$ cat src/rtl/module_uart_reg_ctrl.sv
// UART register stage: control/data registers and a one-byte TX sequencer.
// Optional overrun flag (ctrl bit 2) is built only when UART_OVERRUN_EN is defined.
module module_uart_reg_ctrl #(
    parameter int unsigned TX_TIMEOUT = 2_000_000
) (
    input  logic        clk_i,
    input  logic        rst_n_i,
    input  logic        we_i,
    input  logic        slc_i,
    input  logic [31:0] wdata_i,
    output logic [31:0] ctrl_o,
    output logic [7:0]  data_o,
    output logic        tx_start_o,
    output logic [7:0]  tx_data_o,
    input  logic        tx_done_i,
    input  logic        rx_valid_i,
    input  logic [7:0]  rx_data_i
);

    localparam int unsigned CW =
        (TX_TIMEOUT > 0) ? $clog2(TX_TIMEOUT + 1) : 1;
    localparam logic [CW-1:0] TO_LAST =
        CW'((TX_TIMEOUT > 0) ? TX_TIMEOUT - 1 : 0);

    typedef enum logic [1:0] {
        IDLE,
        START,
        BUSY,
        DONE
    } state_t;

    state_t        state;
    logic [CW-1:0] tx_cnt;
    logic          send;
    logic          new_rx;
    logic          ovr;
    logic          tx_err;
    logic [7:0]    data_q;
    logic          ctrl_wr;
    logic          data_wr;
    logic          timeout_hit;
    logic          unused_bits;

    assign ctrl_wr = we_i & ~slc_i;
    assign data_wr = we_i & slc_i & (state == IDLE);

    // Last BUSY cycle before the transfer is forcibly aborted.
    assign timeout_hit = (TX_TIMEOUT != 0) && (state == BUSY)
                       && !tx_done_i && (tx_cnt == TO_LAST);

    assign ctrl_o = {28'b0, tx_err, ovr, new_rx, send};
    assign data_o = data_q;

    assign unused_bits = ^{wdata_i[31:8], wdata_i[2]};

    // Bus-writable flags and data register; HW set/clear beats SW writes.
    always_ff @(posedge clk_i or negedge rst_n_i) begin
        if (!rst_n_i) begin
            send   <= 1'b0;
            new_rx <= 1'b0;
            tx_err <= 1'b0;
            data_q <= 8'h00;
        end else begin
            if (state == DONE)
                send <= 1'b0;
            else if (ctrl_wr && state == IDLE)
                send <= wdata_i[0];

            if (rx_valid_i)
                new_rx <= 1'b1;
            else if (ctrl_wr && !wdata_i[1])
                new_rx <= 1'b0;

            if (timeout_hit)
                tx_err <= 1'b1;
            else if (ctrl_wr && !wdata_i[3])
                tx_err <= 1'b0;

            if (rx_valid_i)
                data_q <= rx_data_i;
            else if (data_wr)
                data_q <= wdata_i[7:0];
        end
    end

`ifdef UART_OVERRUN_EN
    // Overrun: a new byte arrived before SW consumed the previous one.
    always_ff @(posedge clk_i or negedge rst_n_i) begin
        if (!rst_n_i)
            ovr <= 1'b0;
        else if (rx_valid_i && new_rx)
            ovr <= 1'b1;
        else if (ctrl_wr && !wdata_i[2])
            ovr <= 1'b0;
    end
`else
    assign ovr = 1'b0;
`endif

    // TX sequencer: latch byte and pulse start, then wait for done or timeout.
    always_ff @(posedge clk_i or negedge rst_n_i) begin
        if (!rst_n_i) begin
            state      <= IDLE;
            tx_cnt     <= '0;
            tx_start_o <= 1'b0;
            tx_data_o  <= 8'h00;
        end else begin
            tx_start_o <= 1'b0;
            unique case (state)
                IDLE: begin
                    if (send)
                        state <= START;
                end
                START: begin
                    tx_data_o  <= data_q;
                    tx_start_o <= 1'b1;
                    tx_cnt     <= '0;
                    state      <= BUSY;
                end
                BUSY: begin
                    if (tx_done_i || timeout_hit)
                        state <= DONE;
                    else if (tx_cnt != '1)
                        tx_cnt <= tx_cnt + CW'(1);
                end
                DONE: begin
                    state <= IDLE;
                end
                default: begin
                    state <= IDLE;
                end
            endcase
        end
    end

endmodule

$ cat config.mk
export PLATFORM = asap7
export DESIGN_NAME = module_uart_reg_ctrl
export DESIGN_NICKNAME = d
export VERILOG_FILES = /design/src/rtl/module_uart_reg_ctrl.sv
export SDC_FILE = /design/constraint.sdc
export NUM_CORES = 1
export LEC_CHECK = 0
export BUFFER_PORTS_ARGS = -buffer_cell BUFx2_ASAP7_75t_R
export CAP_MARGIN = 20
export CORE_MARGIN = 1.2
export CORE_UTILIZATION = 34
export CORNER = BC
export CTS_BUF_LIST = BUFx8_ASAP7_75t_R
export CTS_CLUSTER_DIAMETER = 5
export DETAILED_ROUTE_END_ITERATION = 6
export PLACE_DENSITY = 0.64
export SLEW_MARGIN = 30
export SYNTH_ARGS = -nofsm -noshare
export SYNTH_HDL_FRONTEND = slang
export SYNTH_SLANG_ARGS = --single-unit
$ cat constraint.sdc
# times in ps, capacitances in fF
create_clock -name clk_i -period 273 [get_ports clk_i]
set_input_delay 27.3 -clock clk_i [delete_from_list [all_inputs] [get_ports clk_i]]
set_output_delay 27.3 -clock clk_i [all_outputs]
set_load 2 [all_outputs]
# Word-level counts from Yosys, hierarchy flattened
# Index checks and enable logic that the tools add are counted.
# op_classes
n_addsub,1
eq_ne,9
n_mux,15
n_bitwise,4
reduce_logical,17
# ops
op,count
$mux W21,2
$pmux W21 S2,1
$add A21 B1 Y21 const B,1
$eq A21 B21 Y1 const B,1
$ne A21 B21 Y1 const B,1
$mux W8,2
$reduce_bool A2 Y1,5
$pmux W2 S4,1
$mux W1,7
$logic_and A1 B1 Y1,5
$eq A2 B2 Y1 const B,2
$mux W2,2
$ne A2 B1 Y1 const B,2
$ne A2 B2 Y1 const B,2
$and A1 B1 Y1,3
$logic_not A1 Y1,3
$reduce_and A3 Y1,1
$eq A2 B1 Y1 const B,1
$logic_not A2 Y1,1
$reduce_and A2 Y1,1
$logic_or A1 B1 Y1,1
$not A1 Y1,1
# word_totals
regBits,43
inputBits,46
out_inout_bits,49
elab_cells,54

# Depth between registers and ports, before layout
# Gate-level depths: netlist of run 1.
# logic_depth
word_depth,6
depth_mapped,9
depth_no_buf,6

# Worst setup path before layout of run 1
# OpenSTA, ideal clock, no wires.
# synth_path
path_kind,register -> register
start,register tx_cnt[2]
end,register tx_cnt[13]
setup_time_ps,15.4
t_arrival_ps,209.7
t_required_ps,257.6
setup_slack_ps,47.9
stages_incl_launch_ff,7
n_path_buf,0
synth_period_minus_slack_ps,225.1
cell_sequence,DFFASRHQNx1 -> OR5x1 -> OR2x2 -> OR4x2 -> OR3x1 -> OR4x1 -> OAI21x1
# synth_via
elab_chain_len,5
elab_cells_between_ends,11
classes_between,add/sub: 1; eq/ne: 4; mux: 3; reduce/logical: 3
# synth_lines
element,line_no,text
start: declaration,33,logic [CW-1:0] tx_cnt;
start signal: assignment,124,tx_cnt <= tx_cnt + CW'(1);
branches (longest 5 deep; another with $add A21 B1 Y21),n/a,
# Several ways; the timed one is not identified. The select of a mux whose other input is x is not followed.
# A chain may end at the register's enable or synchronous reset.

# Worst setup path in the final report of run 1
# layout_path
start,register tx_cnt[0]
end,register tx_cnt[8]
# Same word-level chain as after synthesis.

==> results.py, run 1 <==
metrics = {
    "outcome": {
        "outcome": "completed",
    },
    "cells_and_area": {
        "areaGrowthSynthToFinish_pct": 16.6,
        "utilization_pct": 41.4,
        "diodes": 0,
        "num-nets-final": 422,
        "drive_gt1_share_pct": 26.8,
        "final_cell_area_um2": 44.7,
        "fillers": 580,
        "final_cells": 453,
    },
    "critical_path": {
        "crit_fanout": 23,
        "worstSetupEndpointType": "register",
        "critPathKind": "reg2reg",
        "crit_buf_inv": 0,
        "cp.required_ps": 298,
        "start_kind": "register",
        "cp_top_family": "simple AND/OR/NAND/NOR gates",
        "path_cells": "OR4x1 -> NOR2x1 -> AND3x2 -> OR3x4 -> AND2x2 -> OA31x2",
        "critPathArrivalTime_ps": 269,
        "slowest_delay_ps": 57,
        "crit_path_top_delay_cell": "DFFASRHQNx1",
    },
    "synthesis": {
        "synth_flop_cell": "DFFASRHQNx1",
        "synth_common_cells": "INVx1, DFFASRHQNx1, BUFx2, OR3x1, NAND2x1",
        "async_flop_share_pct": 100,
        "synth_compound_area_share_pct": 21.8,
        "yosysMostFrequentCell": "INVx1",
        "syn_area_um2": 38.3,
        "synth_cell_types": 36,
        "synthSimpleGateAreaFrac_pct": 20.1,
        "syn_area_per_cell_um2": 0.130,
        "ys_seq_area_share_pct": 42.5,
        "postSynthCellCount": 294,
        "synth_comb_area_leader": "compound AO/OA/AOI/OAI gates",
        "synth-seq-cells": 43,
        "synth_fa_ha_area_share_pct": 0,
        "yosysTopAreaCell": "DFFASRHQNx1",
        "synth_xor_area_share_pct": 0,
        "yosysWarnings": 1,
        "synth_top_area_share_pct": 42.5,
        "synth_top_cells_by_area": "DFFASRHQNx1, BUFx2, INVx1",
    },
    "placement": {
        "port_buffers": 41,
        "place_area_um2": 43.4,
        "place.gp.congestion": 0.551,
        "dp.cells": 442,
        "place_hpwl_um": 573,
    },
    "grt": {
        "grt_pass1_vias": 2538,
        "grt_usage_pct": 5.63,
        "grt_first_pass_wirelength_um": 1220,
        "grt_overflow": 0,
        "grt_max_degree": 44,
    },
    "clocking": {
        "cts_tree": "done",
        "cts_resized": 0,
        "htree_num_levels": 2,
        "clock_sinks": 43,
        "clk_path_buf_depth": 2,
        "clk_pin_slew_ps": 13,
        "cts_buffers": 5,
        "postCtsHoldBufs": 0,
        "clk_latency_ps": 37,
        "clock-root-buffer": "BUFx8",
        "post-cts-setup-buffers": 0,
    },
    "die": {
        "rows": 38,
        "ios": 95,
        "dieArea_um2": 169,
        "initial_utilization_pct": 35.5,
        "core_um2": 108,
        "die_h_um": 13.0,
        "die_w_um": 13.0,
    },
    "power_and_ir_drop": {
        "max-vdd-ir-drop_uv": 5700,
        "intPower_mw": 0.507,
        "p_seq_share_pct": 32.0,
        "p_per_area_nw_per_um2": 19500,
        "clkPwrFrac_pct": 19.7,
        "switching_share_pct": 41.7,
        "p_sw_mw": 0.363,
        "power_leakage_nw": 20.5,
        "combPwrFrac_pct": 48.3,
    },
    "timing": {
        "fin_setup_tns_ps": 0,
        "min_period_over_period_pct": 89.4,
        "fmax_mhz": 4100,
        "relSlewSlack_pct": 55.8,
        "drv_slew": 0,
        "rsz0062_at_grt": "no",
        "skew_ps": 1.93,
        "holdWs_ps": 1.38,
        "hold_viol_final": 0,
        "post-route-min-period_ps": 244,
        "setup_viol": 0,
        "tightest_slew_ps": 141,
    },
    "routing": {
        "drt-initial-drc-count": 69,
        "drt-pass1-iter-count": 3,
        "drc": 0,
        "avgViaCountPerCell": 6.10,
        "final_antenna_net_count": 0,
        "drt-total-wl_um": 779,
        "wl_per_cell_um": 1.72,
        "vias": 2762,
    },
    "worst_hold_path": {
        "hold_path_class": "in2reg",
    },
    "job": {
        "max_cap_viol_count": 0,
    },
}
==> cell type report <==
| class | count | area (um2) | area share, % |
|---|---|---|---|
| Clock buffer | 5 | 0.875 | 1.96 |
| Multi-Input combinational cell | 154 | 16.1 | 35.9 |
| Clock inverter | 3 | 0.190 | 0.424 |
| Tie cell | 72 | 3.15 | 7.04 |
| Inverter | 50 | 2.19 | 4.89 |
| Timing Repair Buffer | 50 | 3.73 | 8.35 |
| Tap cell | 76 | 2.22 | 4.96 |
| Sequential cell | 43 | 16.3 | 36.5 |
==> flip-flops by register name, indices dropped and copies added, names as in the netlist <==
register,flops
tx_cnt,21
data_o,8
tx_data_o,8
state,2
new_rx,1
send,1
tx_err,1
tx_start_o,1
==> power groups by stage <==
stage | combinational (mW) | sequential (mW) | clock, mW
after floorplan | 0.362 | 0.281 | 0
after CTS | 0.420 | 0.279 | 0.174
after global routing | 0.442 | 0.282 | 0.182
after detailed placement | 0.418 | 0.283 | 0
final | 0.420 | 0.279 | 0.171
after global placement | 0.416 | 0.282 | 0
==> cell families (layout without fill, tap and decap cells) <==
group                  after synthesis  in the layout
flip-flops                          43             43
other                                2             72
AND/OR/NAND/NOR                     81             81
buffers and inverters               95            108
AO/OA/AOI/OAI                       73             73
==> tightest hold or removal path, cell delays in order <==
cell	delay [ps]
BUFx2	11
INVx1	6
AOI21x1	7
==> routing by layer <==
metal,global-route usage (%),up-vias,routed length [um]
M6,0,0,0
M5,2.48,0,45
M1,-,1045,-
M3,10.8,173,371
M7,0,-,0
M2,12.3,1499,288
M4,2.17,45,74
==> through the flow <==
stage,worst slack (ps),power (mW)
after floorplan,47.9,0.643
after global placement,36.1,0.698
after detailed placement,34.5,0.701
after CTS,32.7,0.873
after global routing,24.9,0.905
final,28.8,0.870
==> cells in the final DEF (no fill, tap or decap), drive strengths merged <==
cell       instances
OR3               25
BUF               55
OA31               1
AO32               1
OR4               13
AO21              13
AND4               3
OA22               1
NOR2               6
NOR3               1
OR5                1
OA211             10
NAND2             17
TIEHI             43
OR2                6
AND3               4
AO22               3
OA21              14
AND2               3
TIELO             29
DFFASRHQN         43
AOI21              8
AND5               2
INV               53
AOI22              8
OAI21             14
==> path summary, 6_finish.rpt <==
path | cells after the start | slack [ps] | start | end
max | 6 | 29 | tx_cnt[0] | tx_cnt[8]
min | 3 | 1 | rx_data_i[7] | data_o[7]
max reg2reg | 6 | 29 | tx_cnt[0] | tx_cnt[8]
min reg2reg | 1 | 41 | tx_cnt[14] | tx_cnt[14]
max in group asynchronous | 1 | 230 | rst_n_i | data_o[7]
min in group asynchronous | 1 | 16 | rst_n_i | tx_cnt[6]
Power figures use the tool's default switching activity.
==> inputs of run 2 (changes only) <==
CTS_BUF_LIST = BUFx4_ASAP7_75t_R BUFx8_ASAP7_75t_R BUFx16f_ASAP7_75t_R   (was BUFx8_ASAP7_75t_R)
==> run 2 against run 1 <==
  * Combinational power about the same
  * Clock power fell by 20%
  * Clock-buffer cell count grew 1
  * Worst hold slack better by 2.7 ps
  * Register-to-register slack better by 2 ps
  * Die area unchanged
  * Setup slack better by 2.2 ps
  * Critical path depth unchanged
  * Sequential share of layout area about the same
  * Critical endpoint unchanged
  * Largest cell class unchanged
  * Largest power group unchanged
==> results.py, run 2 (synthesized netlist as in run 1, its figures left out) <==
metrics = {
    "outcome": {
        "outcome": "completed",
    },
    "timing": {
        "relSlewSlack_pct": 55.7,
        "fin_setup_tns_ps": 0,
        "fmax_mhz": 4130,
        "holdWs_ps": 4.07,
        "drv_slew": 0,
        "hold_viol_final": 0,
        "min_period_over_period_pct": 88.6,
        "post-route-min-period_ps": 242,
        "rsz0062_at_grt": "no",
        "tightest_slew_ps": 142,
        "skew_ps": 2.59,
        "setup_viol": 0,
    },
    "grt": {
        "grt_max_degree": 44,
        "grt_usage_pct": 5.65,
        "grt_pass1_vias": 2576,
        "grt_overflow": 0,
        "grt_first_pass_wirelength_um": 1230,
    },
    "die": {
        "core_um2": 108,
        "dieArea_um2": 169,
        "die_h_um": 13.0,
        "ios": 95,
        "initial_utilization_pct": 35.5,
        "die_w_um": 13.0,
        "rows": 38,
    },
    "routing": {
        "drc": 0,
        "vias": 2791,
        "drt-pass1-iter-count": 4,
        "drt-initial-drc-count": 82,
        "final_antenna_net_count": 0,
        "avgViaCountPerCell": 6.09,
        "drt-total-wl_um": 782,
        "wl_per_cell_um": 1.71,
    },
    "power_and_ir_drop": {
        "power_mw": 0.835,
        "max-vdd-ir-drop_uv": 4310,
        "intPower_mw": 0.476,
        "p_per_area_nw_per_um2": 18600,
        "combPwrFrac_pct": 50.4,
        "p_sw_mw": 0.359,
        "clkPwrFrac_pct": 16.4,
        "p_seq_share_pct": 33.2,
        "power_leakage_nw": 20.4,
        "switching_share_pct": 43.0,
    },
    "clocking": {
        "clock_sinks": 43,
        "cts_tree": "done",
        "cts_buffers": 5,
        "post-cts-setup-buffers": 0,
        "htree_num_levels": 2,
        "clock-root-buffer": "BUFx4",
        "clk_path_buf_depth": 2,
        "clk_latency_ps": 43,
        "clk_pin_slew_ps": 19,
        "cts_resized": 0,
    },
    "cells_and_area": {
        "regMostFlops": "tx_cnt",
        "diodes": 0,
        "layout_commonest_cell": "INVx1",
        "drive_gt1_share_pct": 28.0,
        "fillers": 581,
        "areaGrowthSynthToFinish_pct": 16.8,
        "utilization_pct": 41.4,
        "num-nets-final": 427,
        "final_cell_area_um2": 44.8,
        "largest_reg_flops": 21,
        "layout_common_cells": "INVx1, BUFx2, DFFASRHQNx1, TIEHIx1, TIELOx1",
    },
    "critical_path": {
        "critPathArrivalTime_ps": 274,
        "crit_path_top_delay_cell": "DFFASRHQNx1",
        "critPathKind": "reg2reg",
        "cp_top_family": "simple AND/OR/NAND/NOR gates",
        "slowest_delay_ps": 59,
        "crit_fanout": 23,
        "crit_buf_inv": 0,
        "cp.required_ps": 305,
        "start_kind": "register",
        "reg2reg_slack_ps": 31,
        "worstSetupEndpointType": "register",
        "path_cells": "OR4x1 -> NOR2x1 -> AND3x2 -> OR3x4 -> AND2x2 -> OA31x2",
    },
    "placement": {
        "place_hpwl_um": 573,
        "place_area_um2": 43.4,
        "place.gp.congestion": 0.551,
        "port_buffers": 41,
    },
    "worst_hold_path": {
        "hold_path_class": "in2reg",
    },
    "job": {
        "max_cap_viol_count": 0,
    },
}
## run 2: cell count changes in the layout (fill, tap and decap cells not counted), sizes merged
cell,delta
BUF,+6
INV,-1
## run 2: path summary, 6_finish.rpt
check	end	startpoint	cells after the start
worst max register to register	tx_cnt[8]	tx_cnt[0]	6
worst min-delay path	data_o[2]	rx_valid_i	2
worst min register to register	tx_cnt[14]	tx_cnt[14]	1
min in group asynchronous	tx_cnt[6]	rst_n_i	1
max in group asynchronous	data_o[5]	rst_n_i	1
worst max-delay path	tx_cnt[8]	tx_cnt[0]	6
## run 2: cell type report
class / count / area (um2) / area share [%]
flip-flops and latches: 43 / 16.3 / 36.4
well taps: 76 / 2.22 / 4.95
multi-input cells: 154 / 16.1 / 35.9
tie cells: 72 / 3.15 / 7.03
clock inverters: 2 / 0.146 / 0.326
repair buffers: 55 / 4.10 / 9.15
clock buffers: 6 / 0.612 / 1.37
inverters: 50 / 2.19 / 4.88
## run 2: metal layers
layer,share of wire [%],track usage (%),wire [um],vias to the layer above
M1,-,-,-,1055
M2,36,12.2,283,1515
M3,48,11.1,372,175
M4,10,2.03,81,46
M5,5.8,2.31,45,0
M6,0,0,0,0
M7,0,0,0,-
## run 2: through the flow
stage | std cells | worst slack, ps
finish | 458 | 31.0
global route | 458 | 21.5
CTS | 458 | 32.5
detailed placement | 442 | 34.5
global placement | 442 | 36.1
floorplan | 364 | 47.9
## run 2: power groups by stage
| stage | clock network [mW] | logic [mW] | registers, mW |
|---|---|---|---|
| floorplan | 0 | 0.362 | 0.281 |
| global placement | 0 | 0.416 | 0.282 |
| detailed placement | 0 | 0.418 | 0.283 |
| CTS | 0.139 | 0.422 | 0.278 |
| global route | 0.146 | 0.444 | 0.280 |
| finish | 0.137 | 0.421 | 0.277 |
## run 2: worst register-to-register path, stage by stage, from the launching register on
cell	delay, ps
DFFASRHQNx1	59
OR4x1	47
NOR2x1	16
AND3x2	29
OR3x4	34
AND2x2	27
OA31x2	20
## run 2: timing repair
action / 4_1_cts / 5_1_grt
endpoints found under the hold margin: 8 / 0
hold buffers: 8 / 0
endpoints found under the setup margin: 0 / 0
==> inputs of run 3 (changes only) <==
PLACE_DENSITY = not set   (was 0.64)
==> run 3 against run 2 <==
  * Final cell count decreased by 0.22%
  * First-iteration DRC count is 21% lower
  * Total power fell by 0.42%
  * Setup slack lost 0.26 ps
  * Worst hold slack improved by 0.32 ps
  * Clock power hardly changed
  * Clock skew up 0.72 ps
  * Combinational power about the same
  * Sequential power hardly changed
  * Global-route usage barely moved
  * Via count decreased by 0.75%
  * Die area stayed put
==> results.py, run 3 (synthesized netlist as in run 1, its figures left out) <==
metrics = {
    "die": {
        "die_h_um": 13.0,
        "rows": 38,
        "dieArea_um2": 169,
        "initial_utilization_pct": 35.5,
        "die_w_um": 13.0,
        "ios": 95,
        "core_um2": 108,
    },
    "timing": {
        "rsz0062_at_grt": "no",
        "fin_setup_tns_ps": 0,
        "fmax_mhz": 4130,
        "min_period_over_period_pct": 88.7,
        "tightest_slew_ps": 135,
        "post-route-min-period_ps": 242,
        "relSlewSlack_pct": 57.7,
        "setup_viol": 0,
        "skew_ps": 3.31,
        "hold_viol_final": 0,
        "drv_slew": 0,
    },
    "placement": {
        "place.gp.congestion": 0.557,
        "dp.cells": 441,
        "port_buffers": 41,
        "place_hpwl_um": 569,
    },
    "clocking": {
        "clk_path_buf_depth": 2,
        "clk_latency_ps": 43,
        "clock-root-buffer": "BUFx4",
        "cts_tree": "done",
        "clk_pin_slew_ps": 20,
        "post-cts-setup-buffers": 0,
        "clock_sinks": 43,
        "cts_buffers": 5,
        "htree_num_levels": 2,
    },
    "routing": {
        "vias": 2770,
        "dr_wl_m3_um": 360,
        "drt-total-wl_um": 770,
        "drt-initial-drc-count": 65,
        "final_antenna_net_count": 0,
        "avgViaCountPerCell": 6.06,
        "drc": 0,
        "wl_per_cell_um": 1.68,
        "drt-m2-wl_um": 294,
        "drt-pass1-iter-count": 4,
        "dr_wl_m4_um": 65,
    },
    "worst_hold_path": {
        "hold_path_class": "in2reg",
    },
    "job": {
        "max_cap_viol_count": 0,
    },
    "power_and_ir_drop": {
        "p_sw_mw": 0.362,
        "intPower_mw": 0.470,
        "p_seq_share_pct": 33.4,
        "power_leakage_nw": 20.3,
        "max-vdd-ir-drop_uv": 5040,
        "combPwrFrac_pct": 50.5,
        "p_per_area_nw_per_um2": 18600,
        "clkPwrFrac_pct": 16.2,
        "switching_share_pct": 43.5,
        "power_mw": 0.831,
    },
    "grt": {
        "grt_pass1_vias": 2641,
        "grt_first_pass_wirelength_um": 1230,
        "grt_max_degree": 44,
        "grt_overflow": 0,
        "grt_usage_pct": 5.61,
    },
    "cells_and_area": {
        "final_cells": 457,
        "utilization_pct": 41.3,
        "largest_reg_flops": 21,
        "layout_common_cells": "INVx1, BUFx2, DFFASRHQNx1, TIEHIx1, TIELOx1",
        "regMostFlops": "tx_cnt",
        "drive_gt1_share_pct": 27.8,
        "layout_commonest_cell": "INVx1",
        "num-nets-final": 426,
        "areaGrowthSynthToFinish_pct": 16.5,
        "diodes": 0,
    },
    "critical_path": {
        "reg2reg_slack_ps": 31,
        "critPathArrivalTime_ps": 273,
        "worstSetupEndpointType": "register",
        "critPathKind": "reg2reg",
        "cp.required_ps": 304,
        "crit_fanout": 23,
        "start_kind": "register",
    },
    "outcome": {
        "outcome": "completed",
    },
}
-- run 3: metrics by stage --
stage | setup WS (ps) | cell area, um2 | hold slack [ps]
3_5_place_dp | 34.9 | 43.3 | 40.6
5_1_grt | 23.8 | 44.7 | 3.42
6_report | 30.7 | 44.7 | 4.39
3_3_place_gp | 33.5 | 43.3 | 40.6
2_1_floorplan | 47.9 | 41.4 | 10.4
4_1_cts | 30.3 | 44.7 | 3.30
-- run 3: worst paths after layout --
check,from,end,depth (start not counted)
max in group asynchronous,rst_n_i,data_o[7],1
min in group asynchronous,rst_n_i,tx_cnt[5],1
max reg2reg,tx_cnt[0],tx_cnt[8],6
max,tx_cnt[0],tx_cnt[8],6
min reg2reg,tx_cnt[20],tx_cnt[20],1
min,rx_valid_i,data_o[7],2
-- run 3: final cells by class --
class / instances / area, um2
sequential: 43 / 16.3
clock buffer: 5 / 0.510
clock inverter: 3 / 0.233
fill: 613 / 63.4
inverter: 50 / 2.19
tie: 72 / 3.15
timing repair buffer: 54 / 4.01
tap: 76 / 2.22
multi-input combinational: 154 / 16.1
-- run 3: critical path, cell delays in order, from the launching register on --
cell and delay [ps]:
DFFASRHQNx1 59, OR4x1 45, NOR2x1 15, AND3x2 29, OR3x4 32, AND2x2 24
OA31x2 20
-- run 3: metal layers --
metal	vias to the layer above	share of wire, %	track usage, %
M2	1515	38	12.3
M5	0	6.4	2.68
M1	1053	-	-
M7	-	0	0
M3	155	47	10.8
M4	47	8.4	1.81
M6	0	0	0
-- run 3: power groups by stage --
stage               clock network [mW]  logic (mW)  registers (mW)
global placement                     0       0.417           0.282
CTS                              0.138       0.421           0.277
global route                     0.143       0.442           0.280
floorplan                            0       0.362           0.281
detailed placement                   0       0.418           0.283
finish                           0.134       0.420           0.277
-- run 3: timing repair --
item,4_1_cts,5_1_grt
resized for setup,0,0
hold buffers,8,0
hold endpoints to repair,8,0
